==> src/rtl/fifo_tx_drain_ctrl_if.sv <==
// Handshake bundle between the FIFO read port, the drain controller and the transmitter.
// The master modport is the controller side; the slave modport is the environment side.
interface fifo_tx_drain_ctrl_if #(
  parameter int DATA_W = 8,
  parameter int CNT_W  = 16
);
  logic              i_en;
  logic              i_rempty;
  logic [DATA_W-1:0] i_rdata;
  logic              o_rinc;
  logic [DATA_W-1:0] o_tx_data;
  logic              o_tx_valid;
  logic              i_tx_busy;
  logic              o_busy;
  logic [CNT_W-1:0]  o_word_cnt;
  logic              o_err;

  modport master (
    input  i_en, i_rempty, i_rdata, i_tx_busy,
    output o_rinc, o_tx_data, o_tx_valid, o_busy, o_word_cnt, o_err
  );

  modport slave (
    output i_en, i_rempty, i_rdata, i_tx_busy,
    input  o_rinc, o_tx_data, o_tx_valid, o_busy, o_word_cnt, o_err
  );
endinterface

==> src/rtl/fifo_tx_drain_ctrl.sv <==
// Drains an async FIFO read port into a valid/busy byte-serial transmitter,
// re-pulsing valid on a missed handshake and dropping the word after MAX_RETRY re-pulses.
module fifo_tx_drain_ctrl #(
  parameter int DATA_W    = 8,
  parameter int TIMEOUT   = 16,
  parameter int MAX_RETRY = 3,
  parameter int GAP_CYC   = 2,
  parameter int CNT_W     = 16
) (
  input  logic                 i_clk,
  input  logic                 i_rst,
  fifo_tx_drain_ctrl_if.master bus
);

  localparam int TMO_W = (TIMEOUT < 2) ? 1 : $clog2(TIMEOUT + 1);
  localparam int RTY_W = $clog2(MAX_RETRY + 2);
  localparam int GAP_W = $clog2(GAP_CYC + 2);

  localparam logic [TMO_W-1:0] TMO_LAST  = TMO_W'(TIMEOUT - 1);
  localparam logic [RTY_W-1:0] RTY_MAX   = RTY_W'(MAX_RETRY);
  localparam logic [GAP_W-1:0] GAP_LAST  = GAP_W'(GAP_CYC);

  typedef enum logic [1:0] {
    IDLE    = 2'd0,
    WAIT_HI = 2'd1,
    WAIT_LO = 2'd2,
    GAP     = 2'd3
  } state_e;

  state_e            state_q, state_d;
  logic [DATA_W-1:0] tx_data_q, tx_data_d;
  logic              rinc_q, rinc_d;
  logic              valid_q, valid_d;
  logic              busy_q, busy_d;
  logic              err_q, err_d;
  logic [CNT_W-1:0]  cnt_q, cnt_d;
  logic [TMO_W-1:0]  tmo_q, tmo_d;
  logic [RTY_W-1:0]  retry_q, retry_d;
  logic [GAP_W-1:0]  gap_q, gap_d;

  always_comb begin
    state_d   = state_q;
    tx_data_d = tx_data_q;
    rinc_d    = 1'b0;
    valid_d   = 1'b0;
    err_d     = 1'b0;
    cnt_d     = cnt_q;
    tmo_d     = tmo_q;
    retry_d   = retry_q;
    gap_d     = gap_q;

    case (state_q)
      IDLE: begin
        if (bus.i_en && !bus.i_rempty && !bus.i_tx_busy) begin
          tx_data_d = bus.i_rdata;
          rinc_d    = 1'b1;
          valid_d   = 1'b1;
          retry_d   = '0;
          tmo_d     = '0;
          state_d   = WAIT_HI;
        end else begin
          state_d = IDLE;
        end
      end
      WAIT_HI: begin
        // A busy rise wins over a simultaneous timeout expiry.
        if (bus.i_tx_busy) begin
          tmo_d   = '0;
          state_d = WAIT_LO;
        end else if (tmo_q == TMO_LAST) begin
          tmo_d = '0;
          if (retry_q < RTY_MAX) begin
            valid_d = 1'b1;
            retry_d = retry_q + RTY_W'(1);
          end else begin
            err_d   = 1'b1;
            gap_d   = '0;
            state_d = GAP;
          end
        end else begin
          tmo_d = tmo_q + TMO_W'(1);
        end
      end
      WAIT_LO: begin
        if (!bus.i_tx_busy) begin
          cnt_d   = cnt_q + CNT_W'(1);
          gap_d   = '0;
          state_d = GAP;
        end else begin
          state_d = WAIT_LO;
        end
      end
      GAP: begin
        // GAP lasts GAP_CYC+1 cycles so a pop lands 3+GAP_CYC cycles after busy falls.
        if (gap_q == GAP_LAST) begin
          gap_d   = '0;
          state_d = IDLE;
        end else begin
          gap_d = gap_q + GAP_W'(1);
        end
      end
      default: begin
        state_d = IDLE;
      end
    endcase

    busy_d = (state_d != IDLE);
  end

  always_ff @(posedge i_clk) begin
    if (i_rst) begin
      state_q   <= IDLE;
      tx_data_q <= '0;
      rinc_q    <= 1'b0;
      valid_q   <= 1'b0;
      busy_q    <= 1'b0;
      err_q     <= 1'b0;
      cnt_q     <= '0;
      tmo_q     <= '0;
      retry_q   <= '0;
      gap_q     <= '0;
    end else begin
      state_q   <= state_d;
      tx_data_q <= tx_data_d;
      rinc_q    <= rinc_d;
      valid_q   <= valid_d;
      busy_q    <= busy_d;
      err_q     <= err_d;
      cnt_q     <= cnt_d;
      tmo_q     <= tmo_d;
      retry_q   <= retry_d;
      gap_q     <= gap_d;
    end
  end

  assign bus.o_rinc     = rinc_q;
  assign bus.o_tx_data  = tx_data_q;
  assign bus.o_tx_valid = valid_q;
  assign bus.o_busy     = busy_q;
  assign bus.o_word_cnt = cnt_q;
  assign bus.o_err      = err_q;

endmodule

==> src/flat_wrapper.sv <==
// flat-port wrapper written by rule: the top's interface ports become plain ports
module fifo_tx_drain_ctrl_flat 
#(
  parameter int DATA_W    = 8,
  parameter int TIMEOUT   = 16,
  parameter int MAX_RETRY = 3,
  parameter int GAP_CYC   = 2,
  parameter int CNT_W     = 16
)
  (i_clk, i_rst, bus_i_en, bus_i_rempty, bus_i_rdata, bus_i_tx_busy, bus_o_rinc, bus_o_tx_data, bus_o_tx_valid, bus_o_busy, bus_o_word_cnt, bus_o_err);
  fifo_tx_drain_ctrl_if #(.DATA_W(DATA_W), .CNT_W(CNT_W)) bus_i ();
  input  logic i_clk;
  input  logic i_rst;
  input wire logic [$bits(bus_i.i_en)-1:0] bus_i_en;
  input wire logic [$bits(bus_i.i_rempty)-1:0] bus_i_rempty;
  input wire logic [$bits(bus_i.i_rdata)-1:0] bus_i_rdata;
  input wire logic [$bits(bus_i.i_tx_busy)-1:0] bus_i_tx_busy;
  output wire logic [$bits(bus_i.o_rinc)-1:0] bus_o_rinc;
  output wire logic [$bits(bus_i.o_tx_data)-1:0] bus_o_tx_data;
  output wire logic [$bits(bus_i.o_tx_valid)-1:0] bus_o_tx_valid;
  output wire logic [$bits(bus_i.o_busy)-1:0] bus_o_busy;
  output wire logic [$bits(bus_i.o_word_cnt)-1:0] bus_o_word_cnt;
  output wire logic [$bits(bus_i.o_err)-1:0] bus_o_err;
  assign bus_i.i_en = bus_i_en;
  assign bus_i.i_rempty = bus_i_rempty;
  assign bus_i.i_rdata = bus_i_rdata;
  assign bus_i.i_tx_busy = bus_i_tx_busy;
  assign bus_o_rinc = bus_i.o_rinc;
  assign bus_o_tx_data = bus_i.o_tx_data;
  assign bus_o_tx_valid = bus_i.o_tx_valid;
  assign bus_o_busy = bus_i.o_busy;
  assign bus_o_word_cnt = bus_i.o_word_cnt;
  assign bus_o_err = bus_i.o_err;
  fifo_tx_drain_ctrl #(.DATA_W(DATA_W), .TIMEOUT(TIMEOUT), .MAX_RETRY(MAX_RETRY), .GAP_CYC(GAP_CYC), .CNT_W(CNT_W)) u_core (.i_clk(i_clk), .i_rst(i_rst), .bus(bus_i));
endmodule
==> config.mk <==
export PLATFORM = asap7
export DESIGN_NAME = fifo_tx_drain_ctrl_flat
export DESIGN_NICKNAME = d
export VERILOG_FILES = /design/src/rtl/fifo_tx_drain_ctrl_if.sv /design/src/rtl/fifo_tx_drain_ctrl.sv /design/src/flat_wrapper.sv
export SDC_FILE = /design/constraint.sdc
export NUM_CORES = 1
export LEC_CHECK = 0
export BUFFER_PORTS_ARGS = -buffer_cell BUFx2_ASAP7_75t_R
export CAP_MARGIN = 10
export CORE_MARGIN = 2.5
export CORE_UTILIZATION = 50
export CORNER = BC
export DETAILED_ROUTE_END_ITERATION = 7
export PLACE_DENSITY = 0.88
export SLEW_MARGIN = 10
export SYNTH_ARGS = -nofsm -noshare
export SYNTH_HDL_FRONTEND = slang
export SYNTH_SLANG_ARGS = --single-unit
==> constraint.sdc <==
# times in ps, capacitances in fF
create_clock -name i_clk -period 180 [get_ports i_clk]
set_input_delay 27 -clock i_clk [delete_from_list [all_inputs] [get_ports i_clk]]
set_output_delay 27 -clock i_clk [all_outputs]
set_load 2 [all_outputs]
---- Word level (Yosys, flattened, before mapping) ----
Index checks and enable logic that the tools add are counted.
cells by class
  add/subtract/negate cells ............... 4
  multiplexer cells ....................... 28
  $lt $le $gt $ge ......................... 1
  equal/unequal tests ..................... 11
  bitwise operators ....................... 4
  reduce and logical (&&, ||, !) cells .... 15
operator list
  operator               count
  $mux 2                 9
  $add 16x1->16 const B  1
  $mux 5                 3
  $mux 3                 4
  $pmux 5 s2             1
  $reduce_and 5->1       2
  $pmux 2 s4             1
  $mux 1                 7
  $eq 2x2->1 const B     3
  $ne 2x1->1 const B     3
  $ne 2x2->1 const B     3
  $pmux 2 s3             1
  $pmux 3 s2             1
  $reduce_and 2->1       3
  $add 5x1->5 const B    1
  $eq 5x4->1 const B     1
  $not 1->1              4
  $reduce_bool 2->1      2
  $reduce_or 4->1        1
  $add 3x1->3 const B    1
  $lt 3x2->1 const B     1
  $reduce_bool 3->1      1
  $add 2x1->2 const B    1
  $eq 2x1->1 const B     1
  other kinds (5)        7
word-level totals
  output and inout port bits .............. 28
  word-level logic and storage cells ...... 73
  register bits ........................... 40
  input port bits ......................... 13

---- Depth between registers and ports, before layout ----
Gate-level depths: netlist of the first run.
  depth after elaboration ................. 6
  gate-level depth with buffers ........... 7
  gate-level depth less buffers ........... 5

---- Worst setup path after synthesis of the first run ----
No wires, ideal clock.
  path kind ............................... register -> register
  from .................................... register u_core.state_q[0]
  to ...................................... register u_core.cnt_q[11], in the netlist u_core.bus.o_word_cnt[11]
  buffers on the path ..................... 2
  period minus slack after synthesis ...... 198.6 ps
  setup time .............................. 15.2 ps
  stages on the path, launching flop included .. 8
  arrival time ............................ 183.4 ps
  data required time ...................... 164.8 ps
  path slack .............................. -18.6 ps
  cells stage by stage .................... DFFHQNx1 -> BUFx3 -> INVx2 -> OR5x1 -> BUFx6f -> OR5x1 -> NAND2x1 -> AND3x2
between the ends
  word-level cells in the longest chain between the ends .. 2
RTL lines
  what                        line                       source
  from (decl)                 fifo_tx_drain_ctrl.sv:30   state_e state_q, state_d;
  from (signal assigned)      fifo_tx_drain_ctrl.sv:123  state_q <= state_d;
  $eq 2x2->1                  fifo_tx_drain_ctrl.sv:52   case (state_q)
  $reduce_and 2->1 (no line)  --
  to (signal assigned)        fifo_tx_drain_ctrl.sv:129  cnt_q <= cnt_d;
  to (decl)                   fifo_tx_drain_ctrl.sv:36   logic [CNT_W-1:0] cnt_q, cnt_d;
Every way passes these cells.
A chain may end at the register's enable or synchronous reset.

---- Final worst setup path of the first run ----
  from .................................... register u_core.cnt_q[0], in the netlist u_core.bus.o_word_cnt[0]
  to ...................................... register u_core.cnt_q[14], in the netlist u_core.bus.o_word_cnt[14]
between the ends
  word-level cells in the longest chain between the ends .. 1
RTL lines
  what           line                      source
  $add 16x1->16  fifo_tx_drain_ctrl.sv:86  cnt_d = cnt_q + CNT_W'(1);
Every way passes these cells.

==> flow_summary.ini, run 1 <==
[status]
status = finished with violations
violations = setup timing

[placed_design]
gp_congestion = 0.532
placed_cells = 324
numPortBuffers = 40
dpl.hpwl_um = 428
place_area_sq_um = 33.1

[synth]
syn_nets = 230
ys_top_cells_by_area = DFFHQNx1 (43%), INVx1 (7.1%), OA211x2 (5.6%), OR4x1 (4.5%), OR2x2 (4.2%)
ys_seq_area_frac = 0.428
yosysMostFrequentCell = INVx1
synth_cells = 217
synth_area_sq_um = 27.3
yosys-top-cells-count = INVx1 (44), DFFHQNx1 (40), OA211x2 (13), OR2x2 (13), OR4x1 (12)
ys_ff_latch = 40
synth-async-reset-ratio = 0
synth_top_cell_by_area = DFFHQNx1
synth.avg_cell_area_sq_um = 0.126
yosysWarnings = 1
synth_flop_cell = DFFHQNx1
ys_types = 32
synth_top_area_frac = 0.428

[clock_network]
htreeDepth = 2
cts_hold_buf = 0
cts.sinks = 40
cts_root_buf = BUFx2
cts_buffer_depth = 2
clkTransAtPathRegs_ps = 27
numCtsBuffers = 5
clk_latency_ps = 39
cts_tree = built

[routing]
m3_length_um = 261
drcViolationCount = 0
wl_per_cell_um = 1.62
vias = 2041
routed_wirelength_um = 544
routed-wl-m4_um = 60
highest_layer = M5
dr.pass1.iters = 4
vias_per_cell = 6.09
ant_nets = 0
drtIter0Drc = 114
wl_m2_um = 190

[timing]
worst_slew_pin_slew_ps = 63.5
post-route-period-util = 1.02
rsz0062_at_grt = yes
fmax_ghz = 5.45
worst_slack_ps = -3.62
clock_skew_ps = 3.67
setup_viol_count_final = 3
layout_min_cycle_time_ps = 184
hold_viol = 0
max_slew_margin = 0.802
final_max_slew_viol_count = 0

[die]
fp-row-count = 26
coreArea_sq_um = 51.6
dieArea_sq_um = 153
die_w_um = 12.4
die_y_um = 12.4
ios = 41
initial_utilization = 0.529

[cells_and_area]
stdcell_area_sq_um = 34.0
fin_nets = 295
fin_cells = 335
area_delta_synth_final_pct = 24.7
drive_above_1_share = 0.452
n_antenna_cell = 0

[global_route]
grt-ovfl-total = 0
grt_max_degree = 15
grt_pass1_vias = 1933
grt_usage = 0.0439
grt_pass1_wl_um = 877

[setup_path]
crit_fanout = 5
worstPathRequired_ps = 212
slowest_stage = OR5x2
reg2reg_slack_ps = -4
critPathTopFamily = simple AND/OR/NAND/NOR gates
worstSetupPathType = flip-flop to flip-flop
crit_arrival_ps = 216
setup.worst_path.end_class = flip-flop
crit_buf_inv = 0
start_kind = flip-flop
worstPathCellList = OR2x2, OR5x2, OR4x1, OAI21x1, AND3x2
critical-path-max-stage-delay_ps = 45

[job]
cap_violations = 0

[power]
ir_drop_uv = 4270
power.density_mw_per_mm2 = 17200
total_leakage_power_uw = 0.0234

[worst_hold_path]
hp-class = input port to flip-flop
## through the flow
stage          hold WS, ps  setup slack [ps]  setup TNS, ps  total power (uW)  utilization
2_1_floorplan         33.3             -15.2          -71.1               401            -
3_5_place_dp          42.2             -16.3           -110               420        0.641
6_report              5.00             -3.62          -6.95               585        0.660
4_1_cts               4.54             -3.57          -8.11               587        0.657
3_3_place_gp          42.1             -13.7          -85.4               419        0.641
5_1_grt               2.19             -7.24          -21.4               601        0.660
## worst reg2reg max path: cells and delay by family, from the launching register on
family	cells	stage delay [ps]
DFF	1	41
and+or+nand+nor	4	125
AOI/OAI and AO/OA	1	12
## kinds of logic after synthesis
| logic type | synth area share |
|---|---|
| xor gates and xnor gates | 0.0433 |
| DFF | 0.428 |
| adders and majority gates | 0.00481 |
| AOI/OAI and AO/OA | 0.127 |
| and+or+nand+nor | 0.286 |
| buffers and inverters | 0.111 |
## sequential cells by signal (all words and copies together) (netlist names)
| signal | cells |
|---|---|
| u_core.state_q | 2 |
| u_core.bus.o_tx_valid | 1 |
| u_core.bus.o_busy | 1 |
| u_core.bus.o_word_cnt | 16 |
| u_core.tmo_q | 5 |
| u_core.retry_q | 3 |
| u_core.bus.o_rinc | 1 |
| u_core.gap_q | 2 |
| u_core.bus.o_err | 1 |
| u_core.bus.o_tx_data | 8 |
## worst paths after layout
check	startpoint	endpoint	depth (start not counted)
setup / recovery	u_core.bus.o_word_cnt[0]	u_core.bus.o_word_cnt[14]	5
hold reg to reg	u_core.retry_q[2]	u_core.retry_q[2]	2
hold / removal	bus_i_rdata[1]	u_core.bus.o_tx_data[1]	2
setup reg to reg	u_core.bus.o_word_cnt[0]	u_core.bus.o_word_cnt[14]	5
## what timing repair did
| action | CTS | global route |
|---|---|---|
| resized for setup | 1 | 0 |
| pin swaps | 3 | 4 |
| gates cloned | 1 | 0 |
| setup endpoints to repair | 10 | 7 |
| setup buffers | 0 | 2 |
## routing by layer
| metal | track usage | vias to the layer above |
|---|---|---|
| M7 | 0 | - |
| M6 | 0 | 0 |
| M5 | 0.0155 | 0 |
| M4 | 0.0223 | 32 |
| M3 | 0.0875 | 131 |
| M2 | 0.0888 | 1032 |
| M1 | - | 846 |
## cell type report
cell class / instances / area (sq um)
fillers: 301 / 17.5
well taps: 52 / 1.52
repair buffers: 69 / 5.45
inverters: 45 / 2.00
multi-input cells: 121 / 12.7
flip-flops and latches: 40 / 11.7
clock buffers: 8 / 0.671
## report_power, final
part           total [uW]  internal (uW)  leakage [uW]  switching, uW
logic                62.0           31.6        0.0164           30.4
registers             344            342       0.00663           2.45
clock network         179           71.2      0.000435            107
## cell usage in the layout (no fill, tap or decap), types with 6 or more instances in the layout
cell type and count:
OAI21x1 6, AND3x1 10, OR3x1 10, OA211x2 13, AND2x2 7, DFFHQNx1 39
BUFx3 29, OR4x1 12, NAND2x1 10, OR2x2 13, BUFx2 46, INVx1 44
(Power assumes the default switching activity.)
==> inputs of run 2 (changes only) <==
--- a/config.mk
+++ b/config.mk
@@ -7,8 +7,10 @@
 export LEC_CHECK = 0
 export BUFFER_PORTS_ARGS = -buffer_cell BUFx2_ASAP7_75t_R
 export CAP_MARGIN = 10
+export CELL_PAD_IN_SITES_DETAIL_PLACEMENT = 1
+export CELL_PAD_IN_SITES_GLOBAL_PLACEMENT = 1
 export CORE_MARGIN = 2.5
-export CORE_UTILIZATION = 50
+export CORE_UTILIZATION = 39
 export CORNER = BC
 export DETAILED_ROUTE_END_ITERATION = 7
 export PLACE_DENSITY = 0.88
==> run 2 against run 1 <==
Effect of this change:
- the run still ends with setup timing unresolved
- critical path depth unchanged
- non-clock buffer count down 3
- cell count up 1.2%
- routed wire length up 6.8%
- largest power group unchanged
- highest routed layer unchanged
==> flow_summary.ini, run 2 (same netlist as run 1, synthesis figures left out) <==
[clock_network]
numCtsBuffers = 5
clkTransAtPathRegs_ps = 26
clk_latency_ps = 40
cts_hold_buf = 0
cts_root_buf = BUFx2
cts_buffer_depth = 2
cts_tree = built
cts.sinks = 40
htreeDepth = 2

[setup_path]
setup.worst_path.end_class = flip-flop
slowest_stage = OR5x2
crit-reg2reg-launch = u_core.bus.o_word_cnt[2]
worstPathRequired_ps = 211
worstPathCellList = OR2x2, OR5x2, OR4x1, OAI21x1, AND3x2
crit_arrival_ps = 218
regToRegEndpoint = u_core.bus.o_word_cnt[14]
worstSetupPathType = flip-flop to flip-flop
crit_fanout = 5
start_kind = flip-flop
reg2reg_slack_ps = -7
critical-path-max-stage-delay_ps = 44
ff2ff_path_depth = 5

[placed_design]
gp_congestion = 0.510
placed_cells = 328
numPortBuffers = 40
dpl.hpwl_um = 439

[timing]
clock_skew_ps = 4.49
post-route-period-util = 1.04
rsz0062_at_grt = yes
hold_viol = 0
final_max_slew_viol_count = 0
worst_slack_ps = -6.75
max_slew_margin = 0.801
holdWs_ps = 5.94
worst_slew_pin_slew_ps = 63.7
setup_viol_count_final = 9
layout_min_cycle_time_ps = 187
fmax_ghz = 5.35

[die]
fp-row-count = 30
initial_utilization = 0.405
die_w_um = 13.4
ios = 41
die_y_um = 13.4
dieArea_sq_um = 179
coreArea_sq_um = 67.4

[worst_hold_path]
hp-class = input port to flip-flop
min_from = bus_i_rdata[4]
min_path_cells = 2
min_to = u_core.bus.o_tx_data[4]

[routing]
wl_per_cell_um = 1.71
wl_m2_um = 225
routed-wl-m4_um = 50
ant_nets = 0
vias_per_cell = 5.87
drtIter0Drc = 49
vias = 1989
drcViolationCount = 0
dr.pass1.iters = 3
routed_wirelength_um = 581
m3_length_um = 274

[global_route]
grt-ovfl-total = 0
grt_max_degree = 32
grt_pass1_vias = 1964
grt_usage = 0.0401
grt_pass1_wl_um = 943

[cells_and_area]
layout_common_cells = BUFx2 (46), INVx1 (44), DFFHQNx1 (39)
n_antenna_cell = 0
drive_above_1_share = 0.448
area_delta_synth_final_pct = 25.1
fillCellCount = 484
fin_nets = 292
fin_cells = 339
final_common_cell = BUFx2
largest_reg_flops = 16

[status]
status = finished with violations
violations = setup timing

[job]
cap_violations = 0

[power]
ir_drop_uv = 2960
power_uw = 595
power.density_mw_per_mm2 = 17400
total_leakage_power_uw = 0.0234
-- run 2: area by class of cell --
| cell class | instances | area (sq um) | area share |
|---|---|---|---|
| repair buffers | 66 | 5.31 | 0.155 |
| multi-input cells | 121 | 12.7 | 0.373 |
| clock buffers | 7 | 0.671 | 0.0196 |
| flip-flops and latches | 40 | 11.7 | 0.342 |
| inverters | 45 | 2.00 | 0.0585 |
| well taps | 60 | 1.75 | 0.0513 |
-- run 2: power breakdown --
group	internal (uW)	switching, uW	leakage, uW
registers	342	2.55	0.00663
clock network	82.1	107	0.000489
logic	31.4	30.1	0.0163
-- run 2: stage by stage --
step / worst slack (ps) / cell area, sq um / utilization / TNS, ps
2_1_floorplan: -15.2 / 27.4 / - / -71.1
3_3_place_gp: -14.3 / 33.1 / 0.491 / -90.8
3_5_place_dp: -18.2 / 33.1 / 0.491 / -122
4_1_cts: -6.21 / 34.0 / 0.505 / -14.6
5_1_grt: -9.52 / 34.1 / 0.507 / -54.0
6_report: -6.75 / 34.1 / 0.507 / -21.0
-- run 2: worst max path at each step --
| stage | startpoint | slack, ps | depth (start not counted) | endpoint |
|---|---|---|---|---|
| floorplan | u_core.bus.o_word_cnt[1] | -15 | 6 | u_core.bus.o_word_cnt[14] |
| global placement | bus_i_tx_busy | -14 | 6 | u_core.bus.o_word_cnt[14] |
| detailed placement | bus_i_tx_busy | -18 | 6 | u_core.bus.o_word_cnt[14] |
| CTS | u_core.bus.o_word_cnt[0] | -6 | 5 | u_core.bus.o_word_cnt[14] |
| global route | u_core.bus.o_word_cnt[2] | -10 | 5 | u_core.bus.o_word_cnt[14] |
| finish | u_core.bus.o_word_cnt[2] | -7 | 5 | u_core.bus.o_word_cnt[14] |
-- run 2: routing by layer --
layer	global-route usage	vias to the layer above	part of all wire
M7	0	-	0
M6	0	0	0
M5	0.0142	0	0.053
M4	0.0202	30	0.086
M3	0.0763	85	0.47
M2	0.0848	1035	0.39
M1	-	839	-
-- run 2: repair_timing --
action	CTS	global route
setup buffers	2	1
cloned	1	0
resized for setup	1	1
pin swaps	7	5
setup endpoints to repair	10	13
-- run 2: worst max-delay path: cells and delay by family (launching register included) --
family	cells	cell delay [ps]
AND/OR/NAND/NOR	4	124
AO/OA/AOI/OAI	1	12
flip-flops	1	42
